--- config.mk ---
export PLATFORM = ihp-sg13g2
export DESIGN_NAME = alu_result_fifo
export DESIGN_NICKNAME = d
export VERILOG_FILES = /design/src/rtl/alu_result_fifo.sv
export SDC_FILE = /design/constraint.sdc
export NUM_CORES = 1
export LEC_CHECK = 0
export ABC_AREA = 1
export BUFFER_PORTS_ARGS = -buffer_cell sg13g2_buf_4
export CORE_AREA = 17 17 185 205
export DETAILED_ROUTE_END_ITERATION = 10
export DIE_AREA = 0 0 202 222
export PLACE_DENSITY = 0.76
export RECOVER_POWER = 100
export SKIP_CTS_REPAIR_TIMING = 1
export SYNTH_ARGS = -nofsm -noshare
export SYNTH_HDL_FRONTEND = slang
export SYNTH_SLANG_ARGS = --single-unit
--- constraint.sdc ---
create_clock -name clk -period 1.6 [get_ports clk]
set_clock_uncertainty 0.05 [all_clocks]
set_input_delay 0.24 -clock clk [delete_from_list [all_inputs] [get_ports clk]]
set_output_delay 0.24 -clock clk [all_outputs]
set_load 0.02 [all_outputs]
--- src/rtl/alu_result_fifo.sv ---
// Registers each ALU result with its op code into a DEPTH-entry first-word-fall-through FIFO.
// Latency: a push into an empty FIFO is visible on out_* one edge later.
// Backpressure: in_ready = ~full from state only; out_ready never reaches in_ready combinationally.
module alu_result_fifo #(
    parameter int DATA_W  = 32,
    parameter int DEPTH   = 4,
    parameter int STALL_W = 8
) (
    input  logic                       clk,
    input  logic                       rst_n,
    input  logic                       in_valid,
    output logic                       in_ready,
    input  logic [DATA_W-1:0]          alu_out,
    input  logic                       cout,
    input  logic [1:0]                 ctrl,
    output logic                       out_valid,
    input  logic                       out_ready,
    output logic [DATA_W-1:0]          out_data,
    output logic                       out_cout,
    output logic [1:0]                 out_ctrl,
    output logic [$clog2(DEPTH):0]     count,
    output logic                       full,
    output logic                       empty,
    output logic [STALL_W-1:0]         stall_cnt
);

    localparam int PW = $clog2(DEPTH);
    localparam int CW = PW + 1;
    localparam logic [CW-1:0]      FULL_CNT  = CW'(DEPTH);
    localparam logic [STALL_W-1:0] STALL_MAX = {STALL_W{1'b1}};

    typedef struct packed {
        logic [1:0]        ctrl;
        logic              cout;
        logic [DATA_W-1:0] data;
    } entry_t;

    entry_t             mem_q [DEPTH];
    logic [PW-1:0]      wr_ptr_q, wr_ptr_d;
    logic [PW-1:0]      rd_ptr_q, rd_ptr_d;
    logic [CW-1:0]      count_q, count_d;
    logic [STALL_W-1:0] stall_cnt_q, stall_cnt_d;
    entry_t             head_q, head_d;
    entry_t             in_entry;
    logic               push, pop;

    assign full      = (count_q == FULL_CNT);
    assign empty     = (count_q == '0);
    assign in_ready  = ~full;
    assign out_valid = ~empty;
    assign count     = count_q;
    assign stall_cnt = stall_cnt_q;
    assign out_data  = head_q.data;
    assign out_cout  = head_q.cout;
    assign out_ctrl  = head_q.ctrl;

    always_comb begin
        in_entry    = '{ctrl: ctrl, cout: cout, data: alu_out};
        push        = in_valid & ~full;
        pop         = out_valid & out_ready;
        wr_ptr_d    = wr_ptr_q;
        rd_ptr_d    = rd_ptr_q;
        count_d     = count_q;
        stall_cnt_d = stall_cnt_q;
        head_d      = head_q;

        if (push) wr_ptr_d = wr_ptr_q + PW'(1);
        if (pop)  rd_ptr_d = rd_ptr_q + PW'(1);
        if (push && !pop)      count_d = count_q + CW'(1);
        else if (pop && !push) count_d = count_q - CW'(1);

        if (in_valid && !in_ready && stall_cnt_q != STALL_MAX)
            stall_cnt_d = stall_cnt_q + STALL_W'(1);

        // The new head is the slot being written this edge when it lands on the read pointer;
        // otherwise it is already in storage. An empty FIFO keeps showing its last head.
        if (count_d != '0) begin
            if (push && rd_ptr_d == wr_ptr_q) head_d = in_entry;
            else                              head_d = mem_q[rd_ptr_d];
        end
    end

    always_ff @(posedge clk) begin
        if (push) mem_q[wr_ptr_q] <= in_entry;
    end

    always_ff @(posedge clk or negedge rst_n) begin
        if (!rst_n) begin
            wr_ptr_q    <= '0;
            rd_ptr_q    <= '0;
            count_q     <= '0;
            stall_cnt_q <= '0;
            head_q      <= '0;
        end else begin
            wr_ptr_q    <= wr_ptr_d;
            rd_ptr_q    <= rd_ptr_d;
            count_q     <= count_d;
            stall_cnt_q <= stall_cnt_d;
            head_q      <= head_d;
        end
    end

endmodule

# After elaboration in Yosys (flattened, before gate mapping)
# Memories as Yosys holds them, arrays and structs flattened. A register that Yosys moved wholly into a read port is not among the register bits.
# Index checks and enable logic that the tools add are counted.
# word_totals
reg_bits,15
output_inout_bits,50
n_memories,1
wordCells,30
inputBits,39
mem_bits_rw,140
# memory_table
memory,depth,word_bits,read_ports,rd_ports_with_merged_regs,write_ports,line,text
mem_q,4,35,1,1,1,38,entry_t mem_q [DEPTH];
# classes
bitwise_logic,4
n_mux,5
n_reduce_logical,9
add_sub_neg,5
n_eq_ne,2
# op_table
cell,count
8-bit by 1-bit adder with 8-bit output (second input constant),1
8-bit != test (second input constant),1
3-bit 2-to-1 mux,2
2-bit by 1-bit adder with 2-bit output (second input constant),2
1-bit logical AND,4
3-bit by 1-bit adder with 3-bit output (second input constant),1
3-bit == test (second input constant),1
1-bit zero test,3
3-bit zero test,1
3-bit nonzero test,1
3-bit by 1-bit subtractor with 3-bit output (second input constant),1
1-bit bitwise AND,2
1-bit 2-to-1 mux,2
2-bit 2-to-1 mux,1
1-bit NOT,2

# Logic depth before layout (Yosys ltp)
# Gate-level depths: netlist of the first run.
# depth
ltp_word,8
mapped_depth,16

# Worst setup path before layout of the first run
# Ideal clock, no wire load.
# synth_path
kind,reg-to-reg
startpoint,register count_q[2] (netlist: count[2])
endpoint,"register, netlist name out_cout"
arrival_ns,1.380
path_buffers,5
slack_ns,0.051
stages_incl_launch_ff,17
setup_ns,0.119
t_required_ns,1.431
period_less_slack_ns,1.549
cell_sequence,dfrbpq_1 inv_1 nand2_2 nand3_1 buf_8 nand2b_2 nand2_2 buf_8 nand2_2 nand2_1 buf_8 nand2_2 buf_4 buf_8 nand2_1 nand3_1 nand2_1
# synth_between
word_cells_on_any_way,16
cone_classes,2 x add/sub; 1 x eq/ne; 3 x mux; 4 x bitwise; 6 x reduce/logical
# synth_lines
item,line,text
from (decl),41,"logic [CW-1:0] count_q, count_d;"
from (signal assigned),97,count_q <= count_d;
3-bit zero test *,48,assign empty = (count_q == '0);
1-bit NOT *,50,assign out_valid = ~empty;
named net out_valid,16,"output logic out_valid,"
1-bit bitwise AND *,60,pop = out_valid & out_ready;
1-bit logical AND / 1-bit zero test (equally long branches),"70, 69",
3-bit 2-to-1 mux / 1-bit logical AND (equally long branches),"70, 69",
3-bit 2-to-1 mux,69,if (push && !pop) count_d = count_q + CW'(1);
3-bit nonzero test,77,if (count_d != '0) begin
# The timed path passes the listed nets; every way through them passes the cells marked *.
# A chain may end at the register's enable or synchronous reset.

# Final worst setup path of the first run
# layout_path
startpoint,register count_q[2] (netlist: count[2])
endpoint,"register, netlist name out_data[11]"
# layout_between
elab_chain_len,8
word_cells_on_any_way,16
cone_classes,2 x add/sub; 1 x eq/ne; 3 x mux; 4 x bitwise; 6 x reduce/logical
# layout_lines
item,line,text
3-bit == test,47,assign full = (count_q == FULL_CNT);
1-bit NOT,59,push = in_valid & ~full;
1-bit bitwise AND,59,
1-bit zero test,70,else if (pop && !push) count_d = count_q - CW'(1);
1-bit logical AND,70,
3-bit 2-to-1 mux,70,
3-bit 2-to-1 mux,69,
3-bit nonzero test,77,
# Parallel ways exist; a longest one is shown, timed or not.

==> results of run 1 <==
==> placed cells by master (no fill, tap or decap) <==
| master | synthesis | routed |
|---|---|---|
| nand3_1 | 218 | 218 |
| nand2_2 | 8 | 16 |
| buf_8 | 9 | 54 |
| nor2_2 | 1 | 2 |
| inv_2 | 1 | 1 |
| dfrbpq_1 | 190 | 188 |
| nor2b_1 | 2 | 2 |
| xnor2_1 | 4 | 4 |
| inv_1 | 48 | 49 |
| buf_2 | 17 | 34 |
| a21oi_2 | 2 | 3 |
| a21oi_1 | 8 | 7 |
| nand2_1 | 363 | 355 |
| nor2_1 | 9 | 8 |
| nor3_1 | 1 | 1 |
| nand2b_2 | 1 | 1 |
| inv_4 | 1 | 1 |
| o21ai_1 | 142 | 142 |
| dfrbpq_2 | 0 | 2 |
| xor2_1 | 3 | 3 |
| buf_16 | 0 | 17 |
| nand2b_1 | 1 | 1 |
| tiehi | 1 | 140 |
| buf_4 | 8 | 100 |
| nand4_1 | 1 | 1 |
| nand3b_1 | 1 | 1 |
| buf_1 | 48 | 97 |
| inv_8 | 0 | 1 |
==> flip-flops by register name (all words and copies together), names as in the netlist <==
name	count
count	3
stall_cnt	8
rd_ptr_q	2
out_ctrl	2
out_cout	1
mem_q	140
wr_ptr_q	2
out_data	32
==> Yosys cell counts <==
library cell,instances
nand2_1,363
buf_2,17
nand2b_2,1
inv_2,1
nand4_1,1
inv_4,1
buf_4,8
nor2_2,1
buf_1,48
xor2_1,3
nand3b_1,1
inv_1,48
a21oi_2,2
nand2_2,8
nor2b_1,2
nor2_1,9
nand3_1,218
o21ai_1,142
dfrbpq_1,190
tiehi,1
nor3_1,1
nand2b_1,1
a21oi_1,8
buf_8,9
xnor2_1,4
==> cells by family after synthesis <==
family | synth area share [%]
AO/OA/AOI/OAI | 8.29
XOR/XNOR | 0.606
buffers and inverters | 6.62
flip-flops | 55.5
other | 0.0433
AND/OR/NAND/NOR | 28.9
==> through the flow <==
stage | cell area, um^2 | std cells
finish | 21500 | 1449
global route | 21500 | 1449
CTS | 21100 | 1438
detailed placement | 19600 | 1387
global placement | 19600 | 1387
floorplan | 17800 | 1227
==> power by group through the flow <==
stage / Sequential [mW] / Clock (mW) / Combinational [mW]
floorplan: 10.4 / 0 / 4.45
global placement: 10.4 / 0 / 6.88
detailed placement: 10.4 / 0 / 7.10
CTS: 10.4 / 4.44 / 7.17
global route: 10.5 / 4.64 / 8.49
finish: 10.4 / 4.40 / 7.67
==> cell type report <==
type	count	area share, %
Multi-Input combinational cell	765	29.6
Tie cell	140	4.72
Timing Repair Buffer	253	14.0
Clock inverter	2	0.0506
Inverter	50	1.36
Clock buffer	49	6.99
Sequential cell	190	43.3
==> worst max-delay path, stage by stage (launching register included) <==
cell,delay [ns]
dfrbpq_2,0.19
inv_2,0.04
nand2_2,0.06
nand3_1,0.19
buf_2,0.14
nand2b_2,0.04
nand2_2,0.08
nand2_2,0.05
nand2_2,0.10
buf_8,0.12
buf_8,0.08
buf_8,0.08
nand3_1,0.05
nand3_1,0.10
nand2_1,0.05
==> per-layer routing <==
layer   global-route usage, %  up-vias
Metal1                      -     4313
Metal2                   26.8     3666
Metal3                   14.5      245
Metal4                  0.295        2
Metal5                      0        -
==> how the worst max path moves through the flow <==
stage	startpoint	end	slack, ns	cells past startpoint
3_3_place_gp	out_ready	out_data[23]	0.05	12
6_report	count[2]	out_data[11]	0.07	14
5_1_grt	count[2]	out_data[3]	-0.05	15
4_1_cts	count[1]	out_data[6]	0.009	14
2_1_floorplan	count[2]	out_cout	0.05	16
3_5_place_dp	out_ready	out_data[23]	0.01	12
==> metrics, run 1 <==
Max Used Layer=Metal5; largest net degree at the start of global routing=17; DRT iter0 DRCs=526; later-pin clock latency in the skew report=0.37 ns; Vias/cell=5.68; post-synthesis cell area=16800 um^2; Seq cells post-synth=190; CP endpoint kind=flip-flop; post-synth top area cell=dfrbpq_1; FF-to-FF path depth=14; routed len/inst=23.1 um; Hold Fails Final Rpt=0; fraction of layout cells with a size suffix above 1=16.0%; All-Layer GR Usage=9.99%; Flop pwr share=46.2%; Worst Hold Launch=alu_out[14]; wire length on Metal4=1550 um; hold crit path type=input pin to flip-flop; Clock transition at path regs=0.03 ns; Worst Path Max Fanout=7; Worst slew margin=89.4%; Highest Clock Rate=652 MHz; Combinational Power Share=34.2%; # IOs=89; Tmin final=1.53 ns; R2R Setup Slk=0.07 ns; Routed Antenna Nets=0; max-fanout violation count=1; synth warn=1; vias in the first global route=8114; status=finished, violations left; Power, Total=22.4 mW; Post-route DRC=0; total grt overflow=0; Startpoint Class=flip-flop; top cell type's share of synthesized area=55.5%; wl on Metal2=18200 um; Avg Inst Size Synth=15.4 um^2; Nets=1488; First-pass DRT Iterations=5; worst path arrival time=1.74 ns; Row Count=49; CTS Buf Count=49; core region area=31000 um^2; hold worst-path end=mem_q[0][14]; top cells by area, synth=dfrbpq_1, nand2_1, nand3_1; Max-Cap Viols=0; initial antenna violation count=0; CTS tree=done; first-pass GRT wire length=52600 um; Die ar.=44800 um^2; Initial Util=54.0%; Setup WS post-layout=0.0659 ns; Max Slew Vio Count=0; Seq/Total Area, Yosys=55.5%; internal power=15.9 mW; crit path kind=flip-flop to flip-flop; area taken by multi-input logic gates=6380 um^2; DP HPWL=25400 um; via count=8226; library cells used by synthesis=25; Sw Ratio=29.0%; Tapcells=0; port bufs=88; ant diodes=0; fin crit share=95.9%; worst slack, placed=0.0121 ns; WHS=0.0799 ns; Metal3 WL post-DR=13700 um; worst endpoint required time=1.80 ns; total power divided by cell area=1040 nW/um^2; Die H=222 um; P_sw=6.51 mW; P_leak=736 nW; RSZ-0062 raised after global routing=yes; RR Endpoint=out_data[11]; hold depth=3; Layout Utilization=69.4%; htree depth=5; Placer Congestion=0.490; Layout area overhead=28.3%; failing checks=fanout limit; final setup fails=0; total wire length=33500 um; FF-to-FF Start=count[2]; Sum Neg Setup Slack=0 ns; worst-margin pin slew=0.267 ns; cells after synthesis=1088; register area=9310 um^2; Fill cells=1515; Die W=202 um; Clock Tree Buf Depth=3; CTS root buf=buf_8; total clock sinks=190; VDD IR max=25000 uV; clock power share=19.6%
(Power assumes the default switching activity.)
==> inputs of run 2 (changes only) <==
--- a/config.mk
+++ b/config.mk
@@ -8,6 +8,7 @@
 export ABC_AREA = 1
 export BUFFER_PORTS_ARGS = -buffer_cell sg13g2_buf_4
 export CORE_AREA = 17 17 185 205
+export CTS_BUF_LIST = sg13g2_buf_8
 export DETAILED_ROUTE_END_ITERATION = 10
 export DIE_AREA = 0 0 202 222
 export PLACE_DENSITY = 0.76
==> run 2 against run 1 <==
  * The flow still finishes with violations (fanout limit)
  * Sequential power hardly changed
  * Sequential share of layout area is 1.4 points higher
  * Sequential cell count stayed put
==> metrics, run 2 (synthesis results as in run 1) <==
largest net degree at the start of global routing=17 (unchanged); total wire length=33000 um (-1.5%); later-pin clock latency in the skew report=0.31 ns (-0.06 ns); Die H=222 um (unchanged); worst-margin pin slew=0.262 ns (-0.00505 ns); Levels on crit path=15 (+1); cell family with most CP delay=simple AND/OR/NAND/NOR gates; non-filler instance count after layout=1443 (-0.41%); FF-to-FF Start=count[1]; DRT iter0 DRCs=463 (-12%); Sw Ratio=29.7% (+0.65 points); internal power=14.9 mW (-6.7%); Metal2 Resource Use GR=26.4% (-0.49 points); Routed Antenna Nets=0 (unchanged); P_leak=754 nW (+2.3%); Die W=202 um (unchanged); Layout Utilization=67.1% (-2.3 points); Max-Cap Viols=0 (unchanged); RR Endpoint=out_data[6]; fin crit share=94.8% (-1.1 points); Max Slew Vio Count=0 (unchanged); P_sw=6.27 mW (-3.7%); worst endpoint required time=1.74 ns (-0.06 ns); most frequent cells in the layout=nand2_1, nand3_1, dfrbpq_1; total grt overflow=0 (unchanged); # IOs=89 (unchanged); Worst slew margin=89.6% (+0.20 points); Clock Tree Buf Depth=3 (unchanged); Hold Fails Final Rpt=0 (unchanged); port bufs=88 (unchanged); final setup fails=0 (unchanged); total power divided by cell area=1020 nW/um^2 (-2.6%); vias in the first global route=8092 (-0.27%); Largest Register=mem_q; Combinational Power Share=34.3% (about the same); Tmin final=1.52 ns (-0.0174 ns); Highest Clock Rate=659 MHz (+1.1%); Nets=1482 (-0.40%); Metal4 GRT Util=0.254% (-0.041 points); ant diodes=0 (unchanged); first-pass GRT wire length=52300 um (-0.59%); crit path kind=flip-flop to flip-flop; total clock sinks=190 (unchanged); Clock transition at path regs=0.03 ns (about the same); Initial Util=54.0% (unchanged); via count=8144 (-1.0%); htree depth=5 (unchanged); clock power share=16.8% (-2.8 points); CP peak stage delay=0.18 ns (about the same); CP Cell Sequence=nor2_2 -> buf_2 -> nand2_2 -> nand2_1 -> nand2_1 -> nand2_2 -> inv_1 -> a21oi_1 -> nand2_2 -> buf_8 -> inv_4 -> buf_8 -> buf_1 -> nand2_1 -> nand2_1; commonest non-fill, non-tap cell in the layout=nand2_1; Vias/cell=5.64 (-0.59%); FF-to-FF path depth=15 (+1); routed len/inst=22.9 um (-1.1%); Placer Congestion=0.490 (unchanged); First-pass DRT Iterations=4 (-1); Slowest cell on crit path=dfrbpq_1; Sum Neg Setup Slack=0 ns (unchanged); post-route cell area=20800 um^2 (-3.3%); CP endpoint kind=flip-flop; status=finished, violations left; Metal3 GRT Util=14.7% (+0.18 points); CTS root buf=buf_8; Placed Area=19600 um^2 (unchanged); core region area=31000 um^2 (unchanged); R2R Setup Slk=0.08 ns (+0.02 ns); global route hottest layer=Metal2; VDD IR max=13500 uV (-46%); hold crit path type=input pin to flip-flop; WHS=0.146 ns (+0.0657 ns); max-fanout violation count=1 (unchanged); worst path arrival time=1.65 ns (-0.09 ns); Startpoint Class=flip-flop; crit-path most repeated cell=nand2_1; CTS Buf Count=49 (unchanged); placed instance count=1387 (unchanged); fraction of layout cells with a size suffix above 1=13.8% (-2.2 points); Flop pwr share=48.9% (+2.7 points); initial antenna violation count=0 (unchanged); failing checks=fanout limit; Fill cells=1599 (+5.5%); Largest register FFs=140 (unchanged); DP HPWL=25400 um (unchanged); Post-route DRC=0 (unchanged); Layout area overhead=24.1%; RSZ-0062 raised after global routing=yes; Row Count=49 (unchanged); All-Layer GR Usage=9.93% (-0.061 points); Tapcells=0 (unchanged); Die ar.=44800 um^2 (unchanged); Worst Path Max Fanout=8 (+1); Setup crit start=count[1]; CP bufs+invs=6 (+1); CTS tree=done; Worst Setup EP=out_data[6]
==> run 2: changes by cell type in the layout (fill, tap and decap cells not counted), sizes merged <==
cell / previous run / this run
buf: 302 / 296
==> run 2: worst min path at each step <==
stage	slack [ns]	endpoint	start	depth (start not counted)
final	0.15	mem_q[0][14]	alu_out[14]	3
after global routing	0.13	mem_q[0][0]	alu_out[0]	3
after CTS	0.08	stall_cnt[6]	rst_n	1
after detailed placement	0.23	mem_q[1][1]	mem_q[1][1]	2
after global placement	0.23	mem_q[3][32]	mem_q[3][32]	2
after floorplan	0.22	mem_q[1][0]	mem_q[1][0]	2
==> run 2: layout make-up <==
class | count | area, um^2 | share of cell area, %
timing repair buffer | 247 | 2690 | 12.9
multi-input combinational | 765 | 6350 | 30.5
sequential | 190 | 9310 | 44.7
inverter | 50 | 281 | 1.35
tie | 140 | 1020 | 4.88
clock buffer | 49 | 1160 | 5.55
clock inverter | 2 | 10.9 | 0.0523
==> run 2: worst min-delay path, cell delays in order <==
cell     delay [ns]
buf_4          0.06
inv_1          0.09
o21ai_1        0.08
==> run 2: per-stage QoR <==
stage	worst slack [ns]	power [mW]
after floorplan	0.0508	14.9
after global placement	0.0535	17.2
after detailed placement	0.0121	17.5
after CTS	0.0123	21.1
after global routing	-0.0742	22.4
final	0.0832	21.1
==> run 2: power groups by stage <==
stage	clock, mW	sequential [mW]	combinational, mW
after floorplan	0	10.4	4.45
after global placement	0	10.4	6.88
after detailed placement	0	10.4	7.10
after CTS	3.59	10.4	7.15
after global routing	3.78	10.5	8.09
final	3.55	10.3	7.24
==> run 2: per-layer routing <==
| layer | up-vias | wire (um) |
|---|---|---|
| Metal1 | 4296 | - |
| Metal2 | 3623 | 18000 |
| Metal3 | 220 | 13600 |
| Metal4 | 5 | 1400 |
| Metal5 | - | 20 |
==> inputs of run 3 (changes only) <==
==> constraint.sdc (replaced) <==
create_clock -name clk -period 1.4 [get_ports clk]
set_clock_uncertainty 0.05 [all_clocks]
set_input_delay 0.21 -clock clk [delete_from_list [all_inputs] [get_ports clk]]
set_output_delay 0.21 -clock clk [all_outputs]
set_load 0.02 [all_outputs]
==> run 3 against run 2 <==
  * The run ends with fanout limit, setup timing unresolved
  * First-iteration DRC count decreased by 16%
  * Sequential power increased by 15%
  * Combinational power increased by 21%
  * Die area unchanged
  * Via count decreased by 0.38%
  * Count of clock-buffer cells in the layout unchanged
  * Total power increased by 17%
  * Critical path depth unchanged
  * Routed wire length decreased by 2.4%
  * Largest power group unchanged
  * Highest routed layer is now Metal4
==> metrics, run 3 (synthesis results as in run 1) <==
status=finished, violations left; total power divided by cell area=1160 nW/um^2 (+14%); P_sw=7.22 mW (+15%); Placed Area=19900 um^2 (+1.5%); final setup fails=35 (+35); worst endpoint required time=1.53 ns (-0.21 ns); ant diodes=0 (unchanged); DRT iter0 DRCs=388 (-16%); routed len/inst=22.0 um (-3.8%); CTS root buf=buf_8; worst-margin pin slew=0.249 ns (-0.0128 ns); clock power share=16.6% (-0.2 points); total clock sinks=190 (unchanged); non-filler instance count after layout=1463 (+1.4%); WHS=0.116 ns (-0.0296 ns); Sum Neg Setup Slack=-4.07 ns (-4.07 ns); largest net degree at the start of global routing=17 (unchanged); wl on Metal2=18500 um (+2.7%); Tmin final=1.56 ns (+0.0428 ns); total wire length=32200 um (-2.4%); Metal3 WL post-DR=12800 um (-5.6%); commonest non-fill, non-tap cell in the layout=nand2_1; Largest register FFs=140 (unchanged); Setup WS post-layout=-0.160 ns (-0.243 ns); Power, Total=24.6 mW (+17%); Placer Congestion=0.484 (-1.2%); CP bufs+invs=4 (-2); Die W=202 um (unchanged); first-pass GRT wire length=51000 um (-2.6%); CTS Buf Count=49 (unchanged); hold crit path type=input pin to flip-flop; RSZ-0062 raised after global routing=yes; P_leak=750 nW (-0.54%); htree depth=5 (unchanged); Hold Fails Final Rpt=0 (unchanged); Flop pwr share=47.9% (-1.0 points); port bufs=88 (unchanged); crit-path most repeated cell=nand2_2; wire length on Metal4=891 um (-36%); later-pin clock latency in the skew report=0.31 ns (about the same); Tapcells=0 (unchanged); total grt overflow=0 (unchanged); Combinational Power Share=35.5% (+1.2 points); Worst slew margin=90.1% (+0.51 points); Slowest cell on crit path=dfrbpq_2; vias in the first global route=8040 (-0.64%); most frequent cells in the layout=nand2_1, nand3_1, dfrbpq_1; Max-Cap Viols=0 (unchanged); CP peak stage delay=0.18 ns (about the same); Vias/cell=5.55 (-1.7%); internal power=17.4 mW (+17%); max-fanout violation count=1 (unchanged); via count=8113 (-0.38%); Die H=222 um (unchanged); Largest Register=mem_q; fraction of layout cells with a size suffix above 1=14.4% (+0.63 points); placed instance count=1403 (+1.2%); Sw Ratio=29.3% (-0.34 points); Nets=1501 (+1.3%); Max Slew Vio Count=0 (unchanged); Row Count=49 (unchanged); crit path kind=flip-flop to flip-flop; CP endpoint kind=flip-flop; Startpoint Class=flip-flop; Clock transition at path regs=0.03 ns (about the same); CP Cell Sequence=nor2_2 -> nand2_2 -> buf_1 -> nand3_1 -> buf_1 -> nand2b_2 -> nand2_2 -> nand2_2 -> nand2_2 -> nand2_2 -> buf_8 -> buf_8 -> nand2_1 -> nand3_1 -> nand2_1; Post-route DRC=0 (unchanged); VDD IR max=18600 uV (+38%); All-Layer GR Usage=9.58% (-0.36 points); CTS tree=done; failing checks=fanout limit, setup timing; Highest Clock Rate=641 MHz (-2.7%); core region area=31000 um^2 (unchanged); initial antenna violation count=0 (unchanged); Routed Antenna Nets=0 (unchanged); First-pass DRT Iterations=4 (unchanged); Clock Tree Buf Depth=3 (unchanged); Die ar.=44800 um^2 (unchanged); Worst Path Max Fanout=6 (-2); Initial Util=54.0% (unchanged); Layout area overhead=26.7%; post-route cell area=21200 um^2 (+2.1%); cell family with most CP delay=simple AND/OR/NAND/NOR gates; DP HPWL=24500 um (-3.4%); worst path arrival time=1.69 ns (+0.04 ns); fin crit share=111% (+17 points); # IOs=89 (unchanged)
[run 3: per-layer routing]
metal	share of wire [%]	track usage, %
Metal4	2.8	0.224
Metal5	0	0
Metal3	40	13.8
Metal2	57	26.0
[run 3: path summary, 6_finish.rpt]
path | start | end | slack (ns) | cells past startpoint
max | count[1] | out_data[16] | -0.16 | 15
min | alu_out[31] | mem_q[2][31] | 0.12 | 3
max reg2reg | count[1] | out_data[16] | -0.16 | 15
min reg2reg | out_data[5] | out_data[5] | 0.24 | 2
max in group asynchronous | rst_n | out_data[16] | 0.54 | 3
min in group asynchronous | rst_n | out_cout | 0.17 | 1
[run 3: cell type report]
type | count | area (um^2)
Fill cell | 1528 | 9780
Clock inverter | 3 | 16.3
Sequential cell | 190 | 9310
Multi-Input combinational cell | 765 | 6390
Timing Repair Buffer | 266 | 3070
Inverter | 50 | 285
Clock buffer | 49 | 1160
Tie cell | 140 | 1020
[run 3: tightest hold or removal path: stages]
cell and delay [ns]:
buf_4 0.06, inv_1 0.09, o21ai_1 0.08
[run 3: stage by stage]
stage	utilization, %	setup slack (ns)
floorplan	-	-0.0973
global placement	64.1	-0.0889
detailed placement	64.2	-0.356
CTS	67.9	-0.380
global route	68.5	-0.272
finish	68.5	-0.160
[run 3: power by group through the flow]
stage | Sequential (mW) | Clock, mW | Combinational (mW)
global placement | 11.8 | 0 | 8.01
detailed placement | 11.9 | 0 | 8.27
finish | 11.8 | 4.08 | 8.75
CTS | 11.8 | 4.12 | 8.33
floorplan | 11.9 | 0 | 5.10
global route | 12.0 | 4.35 | 9.74
